### src/rtl/gpr_wb.sv
// gpr_wb: writeback arbiter (LSU over ALU), register busy scoreboard and operand bypass.
module gpr_wb #(
  parameter int XLEN = 32,
  parameter int NUM = 32,
  localparam int AW = $clog2(NUM)
) (
  input  logic            clock,
  input  logic            reset_n,
  input  logic            issue_valid,
  input  logic [AW-1:0]   issue_rd,
  input  logic            alu_valid,
  output logic            alu_ready,
  input  logic [AW-1:0]   alu_rd,
  input  logic [XLEN-1:0] alu_data,
  input  logic            lsu_valid,
  output logic            lsu_ready,
  input  logic [AW-1:0]   lsu_rd,
  input  logic [XLEN-1:0] lsu_data,
  input  logic [AW-1:0]   rs1_addr,
  input  logic [AW-1:0]   rs2_addr,
  input  logic [XLEN-1:0] gpr_r1,
  input  logic [XLEN-1:0] gpr_r2,
  output logic [XLEN-1:0] rs1_data,
  output logic [XLEN-1:0] rs2_data,
  output logic            stall,
  output logic [AW-1:0]   addr_w,
  output logic [XLEN-1:0] data_w,
  output logic [AW:0]     pending_cnt
);
  logic [NUM-1:0] busy, set_v, clr_v;
  logic acc, inc, dec;
  logic [AW-1:0] acc_rd;
  logic [XLEN-1:0] acc_data;
  assign lsu_ready = 1'b1;
  assign alu_ready = !lsu_valid;
  // an ALU accept needs !lsu_valid, so any valid source yields exactly one accept
  assign acc = lsu_valid || alu_valid;
  assign acc_rd = lsu_valid ? lsu_rd : alu_rd;
  assign acc_data = lsu_valid ? lsu_data : alu_data;
  assign set_v = (issue_valid && issue_rd != '0) ? NUM'(1) << issue_rd : '0;
  assign clr_v = (acc && acc_rd != '0) ? NUM'(1) << acc_rd : '0;
  assign inc = |(set_v & ~busy);
  assign dec = |(clr_v & busy & ~set_v);
  always_ff @(posedge clock or negedge reset_n) begin
    if (!reset_n) begin
      busy <= '0;
      pending_cnt <= '0;
      addr_w <= '0;
      data_w <= '0;
    end else begin
      busy <= (busy & ~clr_v) | set_v;
      pending_cnt <= pending_cnt + (AW+1)'(inc) - (AW+1)'(dec);
      addr_w <= acc ? acc_rd : '0;
      if (acc) data_w <= acc_data;
    end
  end
  assign stall = (rs1_addr != '0 && busy[rs1_addr]) || (rs2_addr != '0 && busy[rs2_addr]);
  assign rs1_data = (addr_w != '0 && addr_w == rs1_addr) ? data_w : gpr_r1;
  assign rs2_data = (addr_w != '0 && addr_w == rs2_addr) ? data_w : gpr_r2;
endmodule
### config.mk
export PLATFORM = asap7
export DESIGN_NAME = gpr_wb
export DESIGN_NICKNAME = d
export VERILOG_FILES = /design/src/rtl/gpr_wb.sv
export SDC_FILE = /design/constraint.sdc
export NUM_CORES = 1
export LEC_CHECK = 0
export BUFFER_PORTS_ARGS = -buffer_cell BUFx4_ASAP7_75t_R
export CAP_MARGIN = 20
export CORE_ASPECT_RATIO = 1.5
export CORE_MARGIN = 1
export CORE_UTILIZATION = 45
export CORNER = WC
export CTS_CLUSTER_SIZE = 28
export DETAILED_ROUTE_END_ITERATION = 8
export PLACE_DENSITY_LB_ADDON = 0.12
export SKIP_CTS_REPAIR_TIMING = 1
export SYNTH_ARGS = -nofsm -noshare
export SYNTH_HDL_FRONTEND = slang
export SYNTH_SLANG_ARGS = --single-unit
### constraint.sdc
# times in ps, capacitances in fF
create_clock -name clock -period 1280 [get_ports clock]
set_input_delay 128 -clock clock [delete_from_list [all_inputs] [get_ports clock]]
set_output_delay 128 -clock clock [all_outputs]
set_load 5 [all_outputs]
# --- After elaboration in Yosys (flattened, before gate mapping) ---
# Index checks and enable logic that the tools add are counted.
word_totals:
  out_inout_bits: 110
  word_cells: 47
  ff_bits: 75
  input_bits: 158
classes:
  shifts: 2
  addsub: 2
  bitwise_logic: 8
  n_reduce_logical: 16
  n_eq_ne: 2
  n_lt_le_gt_ge: 2
  n_mux: 11
ops:
  columns: ["operator", "n"]
  rows:
  - ["2-to-1 mux 32 bit", 5]
  - ["bitwise AND 32 bit", 4]
  - ["inverter 32 bit", 3]
  - ["OR reduction 32 bit", 2]
  - ["left shift 1 x 5 -> 32 bit (first input constant)", 2]
  - ["OR 32 bit", 1]
  - ["nonzero test 5 bit", 5]
  - ["less-than comparator 5 x 6 -> 1 bit (second input constant)", 2]
  - ["binary-select mux 1 bit (select 5 bit)", 2]
  - ["== test 5 bit", 2]
  - ["2-to-1 mux 5 bit", 2]
  - ["adder 6 x 1 -> 6 bit", 1]
  - ["logical AND 1 bit", 6]
  - ["subtractor 6 x 1 -> 6 bit", 1]
  - ["logical OR 1 bit", 2]
  - ["2-to-1 mux 1 bit", 2]
  - ["logical NOT 1 bit", 1]

# --- Longest topological paths before layout ---
# Gate-level depths: netlist (run 1).
logic_depth:
  depth_word: 8
  depth_mapped: 11
  depth_no_buf: 9

# --- Worst setup path before layout (run 1) ---
# OpenSTA, ideal clock, no wires.
synth_timing:
  path_type: "input to register"
  from: "input alu_valid"
  to: "register pending_cnt[5]"
  path_buffers: 2
  path_slack_ps: 591.4
  setup_ps: 38.8
  arrival_time_ps: 649.9
  required_time_ps: 1241.2
  path_stages: 11
  cell_sequence: "BUFx4f OR2x2 OA211x2 BUFx4f AND3x1 OA21x2 OR5x1 OR5x1 OA211x2 AO32x1 XNOR2x1"
synth_between:
  elab_chain_len: 7
synth_rtl:
  columns: ["element", "line", "rtl"]
  rows:
  - ["from (decl)", "11", "input logic alu_valid,"]
  - ["logical OR 1 bit", "37", "assign acc = lsu_valid || alu_valid;"]
  - ["logical AND 1 bit", "41", "assign clr_v = (acc && acc_rd != '0) ? NUM'(1) << acc_rd : '0;"]
  - ["2-to-1 mux 32 bit", "41", null]
  - ["bitwise AND 32 bit (2 in series)", "43", "assign dec = |(clr_v & busy & ~set_v);"]
  - ["OR reduction 32 bit", "43", null]
  - ["subtractor 6 x 1 -> 6 bit", "52", "pending_cnt <= pending_cnt + (AW+1)'(inc) - (AW+1)'(dec);"]
  - ["to (signal assigned)", "52", null]
  - ["to (decl)", "28", "output logic [AW:0] pending_cnt"]
# Every way passes these cells.
# A chain may end at the register's enable or synchronous reset.

# --- Worst setup path in the final report (run 1) ---
layout_timing:
  from: "input lsu_valid"
  to: "register pending_cnt[5]"
layout_between:
  elab_chain_len: 8
layout_rtl:
  columns: ["element", "line", "rtl"]
  rows:
  - ["from (decl)", "15", "input logic lsu_valid,"]
  - ["2-to-1 mux 5 bit", "38", "assign acc_rd = lsu_valid ? lsu_rd : alu_rd;"]
  - ["nonzero test 5 bit", "41", null]
  - ["logical AND 1 bit", "41", null]
  - ["2-to-1 mux 32 bit *", "41", null]
  - ["bitwise AND 32 bit * (2 in series)", "43", null]
  - ["OR reduction 32 bit *", "43", null]
  - ["subtractor 6 x 1 -> 6 bit *", "52", null]
# Mark *: on every way between the ends. The rest lies on a longest branch, timed or not.

==> flow_summary.toml, run 1 <==
[status]
outcome = "finished clean"

[route]
drc = 0
m3WireLength_um = 1440
firstDrtPassIters = 4
wl_m4_um = 301
route.layer.m2.wl_um = 971
routed_wl_um = 2890
postRouteAntennaNets = 0
wl_per_cell_um = 2.28
drtIter0Drc = 196
vias_per_cell = 7.02
vias = 8927

[timing]
rsz0062_at_grt = "no"
clock.fmax_mhz = 1240
fin_crit_ps = 804
slew_viol_final = 0
min_period_over_period = 0.628
fin_hold_ws_ps = 64.6
hold_viol_final = 0
fin_ws_ps = 476
setup_viol = 0
worst_pin_slew_ps = 224
fin_skew_ps = 7.88
setup_tns_ps = 0
max-slew-margin-rel = 0.300

[setup_path]
cpMostUsedCell = "OR5x1"
cp.depth = 11
critical_path.endpoint_type = "flip-flop"
crit_chain = "BUFx4 > INVx2 > BUFx2 > AO21x1 > AND3x1 > OA21x2 > OR5x1 > OR5x1 > OA211x2 > AO32x1 > XNOR2x1"
worst-path-buf-inv = 3
ff2ff_path_depth = 9
crit_type = "in2reg"
r2r_slack_ps = 630
critPathMaxFanout = 48
crit_arrival_ps = 864
slowest_delay_ps = 107
reg2reg_to = "pending_cnt[5]"
start_kind = "primary input"
cp.required_ps = 1339
slowest_stage = "OR5x1"
startpoint = "lsu_valid"
cp_top_family = "compound AO/OA/AOI/OAI gates"
endpoint = "pending_cnt[5]"
rr_startpoint = "busy[16]"

[clock_tree]
h-tree-depth = 3
cts_buffers = 9
cts.sinks = 74
cts-root-buf = "BUFx4"
clockBufferDepth = 2
cts_tree = "built"
clock_latency_ps = 95
clkTransAtPathRegs_ps = 33

[synth]
synth_area_leaders = "DFFASRHQNx1 29%, NOR2x1 10%, AO21x1 9.6%"
synth_top_cell_area_share = 0.292
synthMostInstantiatedCell = "NOR2x1"
yosysWarnings = 1
netlist_area_um2 = 96.2
yosysSeqAreaShare = 0.292
ys_ff_latch = 74
netlist_top_cells_count = "111 x NOR2x1, 106 x AO21x1, 94 x INVx1"
syn_inst = 833
yosysTopAreaCell = "DFFASRHQNx1"
synth_cell_types = 37
synth_ff_type = "DFFASRHQNx1"
postSynthAreaPerCell_um2 = 0.115
async_flop_share = 1.00

[power_and_ir_drop]
power_density_mw_per_mm2 = 1780
power.internal_uw = 135
p_sw_uw = 91.9
switching_share = 0.403
leakagePower_nw = 1380
pwr-share-seq = 0.357
combPwrFrac = 0.485
ir_worst_vdd_mv = 0.664
clkPwrFrac = 0.158

[cells_and_area]
register_area_um2 = 28.1
multi_input_area_um2 = 59.6
area_growth_pct = 33.3
fin_nets = 1292
n_antenna_cell = 0
fill_cells = 1231
drive_gt1_frac = 0.379

[global_route]
grt_pass1_wl_um = 4330
grt_max_degree = 65
grt_use_total = 0.124
grt_pass1_vias = 8110
grt_overflow = 0

[die]
die-area_um2 = 277
die_x_um = 13.9
rows = 66
start_util = 0.454
ios = 268
fp.dieH_um = 19.9
fp.coreArea_um2 = 212

[min_path]
hp-class = "in2async"

[place]
numPortBuffers = 266
dp_hpwl_um = 2330
gp_congestion = 0.601
place_ws_ps = 374

[run]
drv_cap = 0
==> layout make-up <==
| cell class | instances | share of cell area |
|---|---|---|
| repair buffers | 271 | 0.215 |
| clock inverters | 3 | 0.00205 |
| clock buffers | 13 | 0.0113 |
| well taps | 132 | 0.0300 |
| flip-flops and latches | 74 | 0.219 |
| multi-input cells | 608 | 0.465 |
| tie cells | 75 | 0.0256 |
| inverters | 95 | 0.0325 |
==> stage by stage <==
step | std cells | total power [mW] | utilization | area (µm²)
2_1_floorplan | 907 | 0.156 | - | 99.4
3_3_place_gp | 1255 | 0.193 | 0.598 | 127
3_5_place_dp | 1255 | 0.193 | 0.598 | 127
4_1_cts | 1271 | 0.229 | 0.606 | 128
5_1_grt | 1271 | 0.236 | 0.606 | 128
6_report | 1271 | 0.228 | 0.606 | 128
==> cells in the final DEF, fill, tap and decap left out, types with 3 or more instances in the layout <==
cell type	synthesis	routed
AO32x1	16	16
OAI21x1	10	10
AND5x1	5	5
AOI21x1	10	10
OA211x2	36	36
BUFx4	0	275
XNOR2x1	5	5
AND3x1	37	37
NOR3x1	4	4
AND4x1	14	14
NAND2x1	58	58
NOR2x1	111	111
OR2x2	4	4
BUFx2	46	5
OAI22x1	3	3
OR5x1	7	7
AO21x1	106	106
INVx1	94	94
OR3x1	50	50
AO22x1	11	11
AND2x2	47	47
OR4x1	11	11
OA21x2	40	40
NAND3x1	3	3
XNOR2x2	12	12
TIEHIx1	1	75
DFFASRHQNx1	74	74
==> cells by family after synthesis <==
group	after synthesis	share of synthesized area
XOR/XNOR	17	0.0291
buffers and inverters	150	0.0888
other	1	0.000455
AO/OA/AOI/OAI	237	0.253
AND/OR/NAND/NOR	354	0.337
flip-flops	74	0.292
==> registers in the layout (all words and copies together) (netlist names) <==
register     cells
pending_cnt      6
data_w          32
busy            31
addr_w           5
==> worst min path at each step <==
stage                              start              to  slack (ps)  cells after the start
final                            reset_n  pending_cnt[4]          65                      1
after global routing        lsu_data[30]      data_w[30]          62                      2
after CTS                   lsu_data[30]      data_w[30]          67                      2
after detailed placement  pending_cnt[5]  pending_cnt[5]          87                      1
after global placement    pending_cnt[5]  pending_cnt[5]          86                      1
after floorplan           pending_cnt[5]  pending_cnt[5]          83                      1
==> per-layer routing <==
metal,track usage,vias up,part of all wire
M6,0,0,0
M4,0.0305,173,0.10
M2,0.259,4723,0.34
M7,0,-,0
M5,0.0444,2,0.061
M1,-,3381,-
M3,0.268,648,0.50
==> power by group through the flow <==
stage | sequential (mW) | clock, mW | combinational (mW)
5_1_grt | 0.0825 | 0.0385 | 0.115
6_report | 0.0815 | 0.0361 | 0.111
2_1_floorplan | 0.0778 | 0 | 0.0785
4_1_cts | 0.0814 | 0.0367 | 0.110
3_3_place_gp | 0.0826 | 0 | 0.110
3_5_place_dp | 0.0827 | 0 | 0.110
No activity file was read; power rests on OpenSTA's default activity.
==> inputs of run 2 (changes only) <==
==> constraint.sdc (replaced) <==
# times in ps, capacitances in fF
create_clock -name clock -period 720 [get_ports clock]
set_input_delay 72 -clock clock [delete_from_list [all_inputs] [get_ports clock]]
set_output_delay 72 -clock clock [all_outputs]
set_load 5 [all_outputs]
==> run 2 against run 1 <==
  * Combinational power rose by 79%
  * Flip-flop and latch count did not move
  * Utilization rose by 0.74 points
  * Via count rose by 1.3%
  * Non-clock buffer count rose by 22
  * Cell count rose by 1.7%
  * First-iteration DRC count rose by 37%
  * Final area rose by 1.2%
  * Clock-buffer cell count fell by 2
==> flow_summary.toml, run 2 (same netlist as run 1, synthesis figures left out) <==
[power_and_ir_drop]
pwr-share-seq = 0.354
switching_share = 0.403
leakagePower_nw = 1410
p_sw_uw = 163
ir_worst_vdd_mv = 1.00
total_power_uw = 404
clkPwrFrac = 0.152
power.internal_uw = 240
combPwrFrac = 0.494
power_density_mw_per_mm2 = 3110

[die]
ios = 268
start_util = 0.454
rows = 66
die-area_um2 = 277
die_x_um = 13.9
fp.coreArea_um2 = 212
fp.dieH_um = 19.9

[timing]
rsz0062_at_grt = "no"
setup_viol = 0
min_period_over_period = 0.923
fin_crit_ps = 665
max-slew-margin-rel = 0.348
setup_tns_ps = 0
slew_viol_final = 0
clock.fmax_mhz = 1500
fin_skew_ps = 7.24
hold_viol_final = 0
worst_pin_slew_ps = 209

[status]
outcome = "finished clean"

[global_route]
grt_pass1_vias = 8080
grt_use_total = 0.124
grt_overflow = 0
grt_pass1_wl_um = 4320
grt_max_degree = 65

[place]
numPortBuffers = 266
dp_hpwl_um = 2360
gp_congestion = 0.600

[cells_and_area]
fill_cells = 1231
drive_gt1_frac = 0.391
regMostFlops = "data_w"
fin_nets = 1314
layout_common_cells = "275 x BUFx4, 111 x NOR2x1, 106 x AO21x1"
layout_commonest_cell = "BUFx4"
area_growth_pct = 34.9
largestRegisters = "data_w x32, busy x31, pending_cnt x6"
largest_reg_flops = 32
n_antenna_cell = 0

[min_path]
hp-class = "in2async"

[run]
drv_cap = 0

[clock_tree]
clock_latency_ps = 95
cts-root-buf = "BUFx4"
cts_buffers = 9
cts_tree = "built"
clockBufferDepth = 2
clkTransAtPathRegs_ps = 35
h-tree-depth = 3
cts.sinks = 74

[setup_path]
slowest_delay_ps = 113
crit_arrival_ps = 593
ff2ff_path_depth = 9
critical_path.endpoint_type = "output pin"
critPathMaxFanout = 64
start_kind = "flip-flop"
crit_chain = "XNOR2x2 > OR4x1 > OR3x1 > BUFx5 > AO21x1 > BUFx4"
cp.required_ps = 648
slowest_stage = "DFFASRHQNx1"
crit_type = "reg2out"

[route]
drtIter0Drc = 269
wl_per_cell_um = 2.24
postRouteAntennaNets = 0
firstDrtPassIters = 4
vias_per_cell = 7.00
routed_wl_um = 2900
drc = 0
vias = 9041
run 2: changes by cell type in the layout (fill, tap and decap cells not counted), sizes merged:
cell and delta:
BUF +20, INV +1
run 2: power by group through the flow:
stage	sequential [mW]	combinational (mW)	clock (mW)
3_5_place_dp	0.145	0.198	0
2_1_floorplan	0.138	0.139	0
5_1_grt	0.145	0.207	0.0652
4_1_cts	0.143	0.199	0.0625
3_3_place_gp	0.145	0.198	0
6_report	0.143	0.199	0.0613
run 2: worst max-delay path, delay by kind of cell (launching register included):
family	cells	cell delay, ps
buf+inv	2	128
flops	1	113
simple gates	2	103
xor+xnor	1	65
compound gates	1	57
run 2: cell type report:
| class | instances | area [µm²] | area share |
|---|---|---|---|
| repair buffers | 293 | 29.3 | 0.226 |
| flip-flops and latches | 74 | 28.1 | 0.216 |
| tie cells | 75 | 3.28 | 0.0253 |
| inverters | 95 | 4.17 | 0.0321 |
| clock inverters | 4 | 0.306 | 0.00236 |
| clock buffers | 11 | 1.30 | 0.0100 |
| multi-input cells | 608 | 59.6 | 0.459 |
| well taps | 132 | 3.85 | 0.0297 |
run 2: final timing paths:
kind / from / slack [ps] / end
setup / recovery: addr_w[4] / 55 / rs2_data[4]
hold / removal: reset_n / 11 / pending_cnt[3]
setup reg to reg: busy[16] / 75 / pending_cnt[5]
hold reg to reg: pending_cnt[5] / 85 / pending_cnt[5]
max in group asynchronous: reset_n / 533 / data_w[5]
min in group clock: lsu_data[0] / 15 / data_w[0]
run 2: routing by layer:
metal / vias up / global-route usage / wire [µm]
M1: 3425 / - / -
M2: 4723 / 0.259 / 964
M3: 722 / 0.256 / 1390
M4: 171 / 0.0312 / 321
M5: 0 / 0.0576 / 219
M6: 0 / 0 / 0
M7: - / 0 / 0
run 2: through the flow:
step	cells	setup slack, ps	utilization	hold WS (ps)	area [µm²]
after floorplan	907	87.4	-	43.8	99.4
after global placement	1277	30.4	0.606	86.2	128
after detailed placement	1277	30.7	0.606	86.3	128
after CTS	1292	58.4	0.613	11.4	130
after global routing	1292	35.2	0.613	7.67	130
final	1292	55.1	0.613	10.6	130
==> inputs of run 3 (changes only) <==
--- a/config.mk
+++ b/config.mk
@@ -9,7 +9,7 @@
 export CAP_MARGIN = 20
 export CORE_ASPECT_RATIO = 1.5
 export CORE_MARGIN = 1
-export CORE_UTILIZATION = 45
+export CORE_UTILIZATION = 36
 export CORNER = WC
 export CTS_CLUSTER_SIZE = 28
 export DETAILED_ROUTE_END_ITERATION = 8
==> run 3 against run 2 <==
  * Clock power is 19% higher
  * Setup slack better by 1.9 ps
  * Cell count is 1.2% higher
  * Wire length is 6.6% higher
  * Largest power group unchanged
  * Worst hold slack worse by 3.9 ps
  * Global-route usage is 1.6 points lower
  * Flip-flop and latch count stayed put
  * Clock-buffer cell count is 5 higher
  * Sequential power hardly changed
  * First-iteration DRC count is 23% lower
  * Sequential share of layout area is 0.14 points lower
  * Register-to-register slack better by 3 ps
==> flow_summary.toml, run 3 (same netlist as run 1, synthesis figures left out) <==
[die]
fp.dieH_um = 22.0
start_util = 0.367
die_x_um = 15.3
ios = 268
fp.coreArea_um2 = 262
rows = 73
die-area_um2 = 338

[place]
gp_congestion = 0.575
placed_area_um2 = 129
dp.cells = 1291
dp_hpwl_um = 2510
numPortBuffers = 266
place_ws_ps = 29.0

[timing]
fin_crit_ps = 663
max-slew-margin-rel = 0.328
rsz0062_at_grt = "no"
slew_viol_final = 0
fin_hold_ws_ps = 6.64
setup_viol = 0
fin_ws_ps = 57.0
min_period_over_period = 0.921
setup_tns_ps = 0
clock.fmax_mhz = 1510
hold_viol_final = 0
worst_pin_slew_ps = 215
fin_skew_ps = 7.04

[cells_and_area]
largest_reg_flops = 32
regMostFlops = "data_w"
fill_cells = 1505
fin_area_um2 = 131
layout_common_cells = "275 x BUFx4, 111 x NOR2x1, 106 x AO21x1"
n_antenna_cell = 0
layout_commonest_cell = "BUFx4"
instances_no_fill = 1307
area_growth_pct = 35.8
largestRegisters = "data_w x32, busy x31, pending_cnt x6"
fin_util = 0.499
drive_gt1_frac = 0.391
fin_nets = 1314

[clock_tree]
clockBufferDepth = 2
cts_tree = "built"
clkTransAtPathRegs_ps = 35
clock_latency_ps = 96
cts_buffers = 9
cts-root-buf = "BUFx4"
cts.sinks = 74
h-tree-depth = 3

[min_path]
hp-class = "in2async"

[route]
postRouteAntennaNets = 0
drc = 0
firstDrtPassIters = 4
wl_per_cell_um = 2.36
routed_wl_um = 3090
drtIter0Drc = 207
vias = 8976
vias_per_cell = 6.87

[global_route]
top_usage_layer = "M3"
use_m4 = 0.0327
grt_pass1_wl_um = 4540
grt_overflow = 0
use_m3 = 0.228
use_m2 = 0.224
grt_pass1_vias = 8065
grt_max_degree = 65
grt_use_total = 0.108

[setup_path]
crit_arrival_ps = 591
critical_path.endpoint_type = "output pin"
reg2reg_to = "pending_cnt[5]"
startpoint = "addr_w[4]"
rr_startpoint = "busy[16]"
cp.required_ps = 648
crit_type = "reg2out"
endpoint = "rs1_data[8]"
ff2ff_path_depth = 9
start_kind = "flip-flop"
critPathMaxFanout = 64
r2r_slack_ps = 78

[power_and_ir_drop]
power_density_mw_per_mm2 = 3190
ir_worst_vdd_mv = 1.08
total_power_uw = 417
leakagePower_nw = 1420

[run]
drv_cap = 0

[status]
outcome = "finished clean"
-- run 3: cell types whose count changed in the layout (fill, tap and decap cells not counted) --
cell and delta:
BUFx10 +1, BUFx3 +1, BUFx5 +1, BUFx8 +2, INVx3 -3, INVx4 -1
-- run 3: worst min path at each step --
stage	startpoint	endpoint	slack [ps]	depth (start not counted)
after floorplan	reset_n	addr_w[0]	44	0
after global placement	pending_cnt[5]	pending_cnt[5]	86	1
after detailed placement	busy[28]	busy[28]	89	1
after CTS	lsu_data[0]	data_w[0]	10	2
after global routing	lsu_data[0]	data_w[0]	5	2
final	reset_n	data_w[8]	7	1
-- run 3: area by class of cell --
type | count | area [µm²] | area share
clock buffers | 16 | 2.00 | 0.0153
inverters | 95 | 4.17 | 0.0319
multi-input cells | 608 | 59.6 | 0.456
flip-flops and latches | 74 | 28.1 | 0.215
well taps | 146 | 4.26 | 0.0326
tie cells | 75 | 3.28 | 0.0251
repair buffers | 293 | 29.3 | 0.225
-- run 3: power by group --
group / internal (mW) / switching [mW]
sequential: 0.112 / 0.0307
combinational: 0.0999 / 0.0994
clock: 0.0396 / 0.0333
total: 0.252 / 0.163
-- run 3: routing by layer --
metal  part of all wire  up-vias  wire [µm]
M1                    -     3426          -
M2                 0.34     4789       1060
M3                 0.49      599       1520
M4                 0.11      162        341
M5                0.054        0        168
M6                    0        0          0
M7                    0        -          0
-- run 3: worst max-delay path: stages (launching register included) --
cell and delay [ps]:
DFFASRHQNx1 116, XNOR2x2 67, OR4x1 57, OR3x1 46, BUFx5 82, AO21x1 56, BUFx4 49
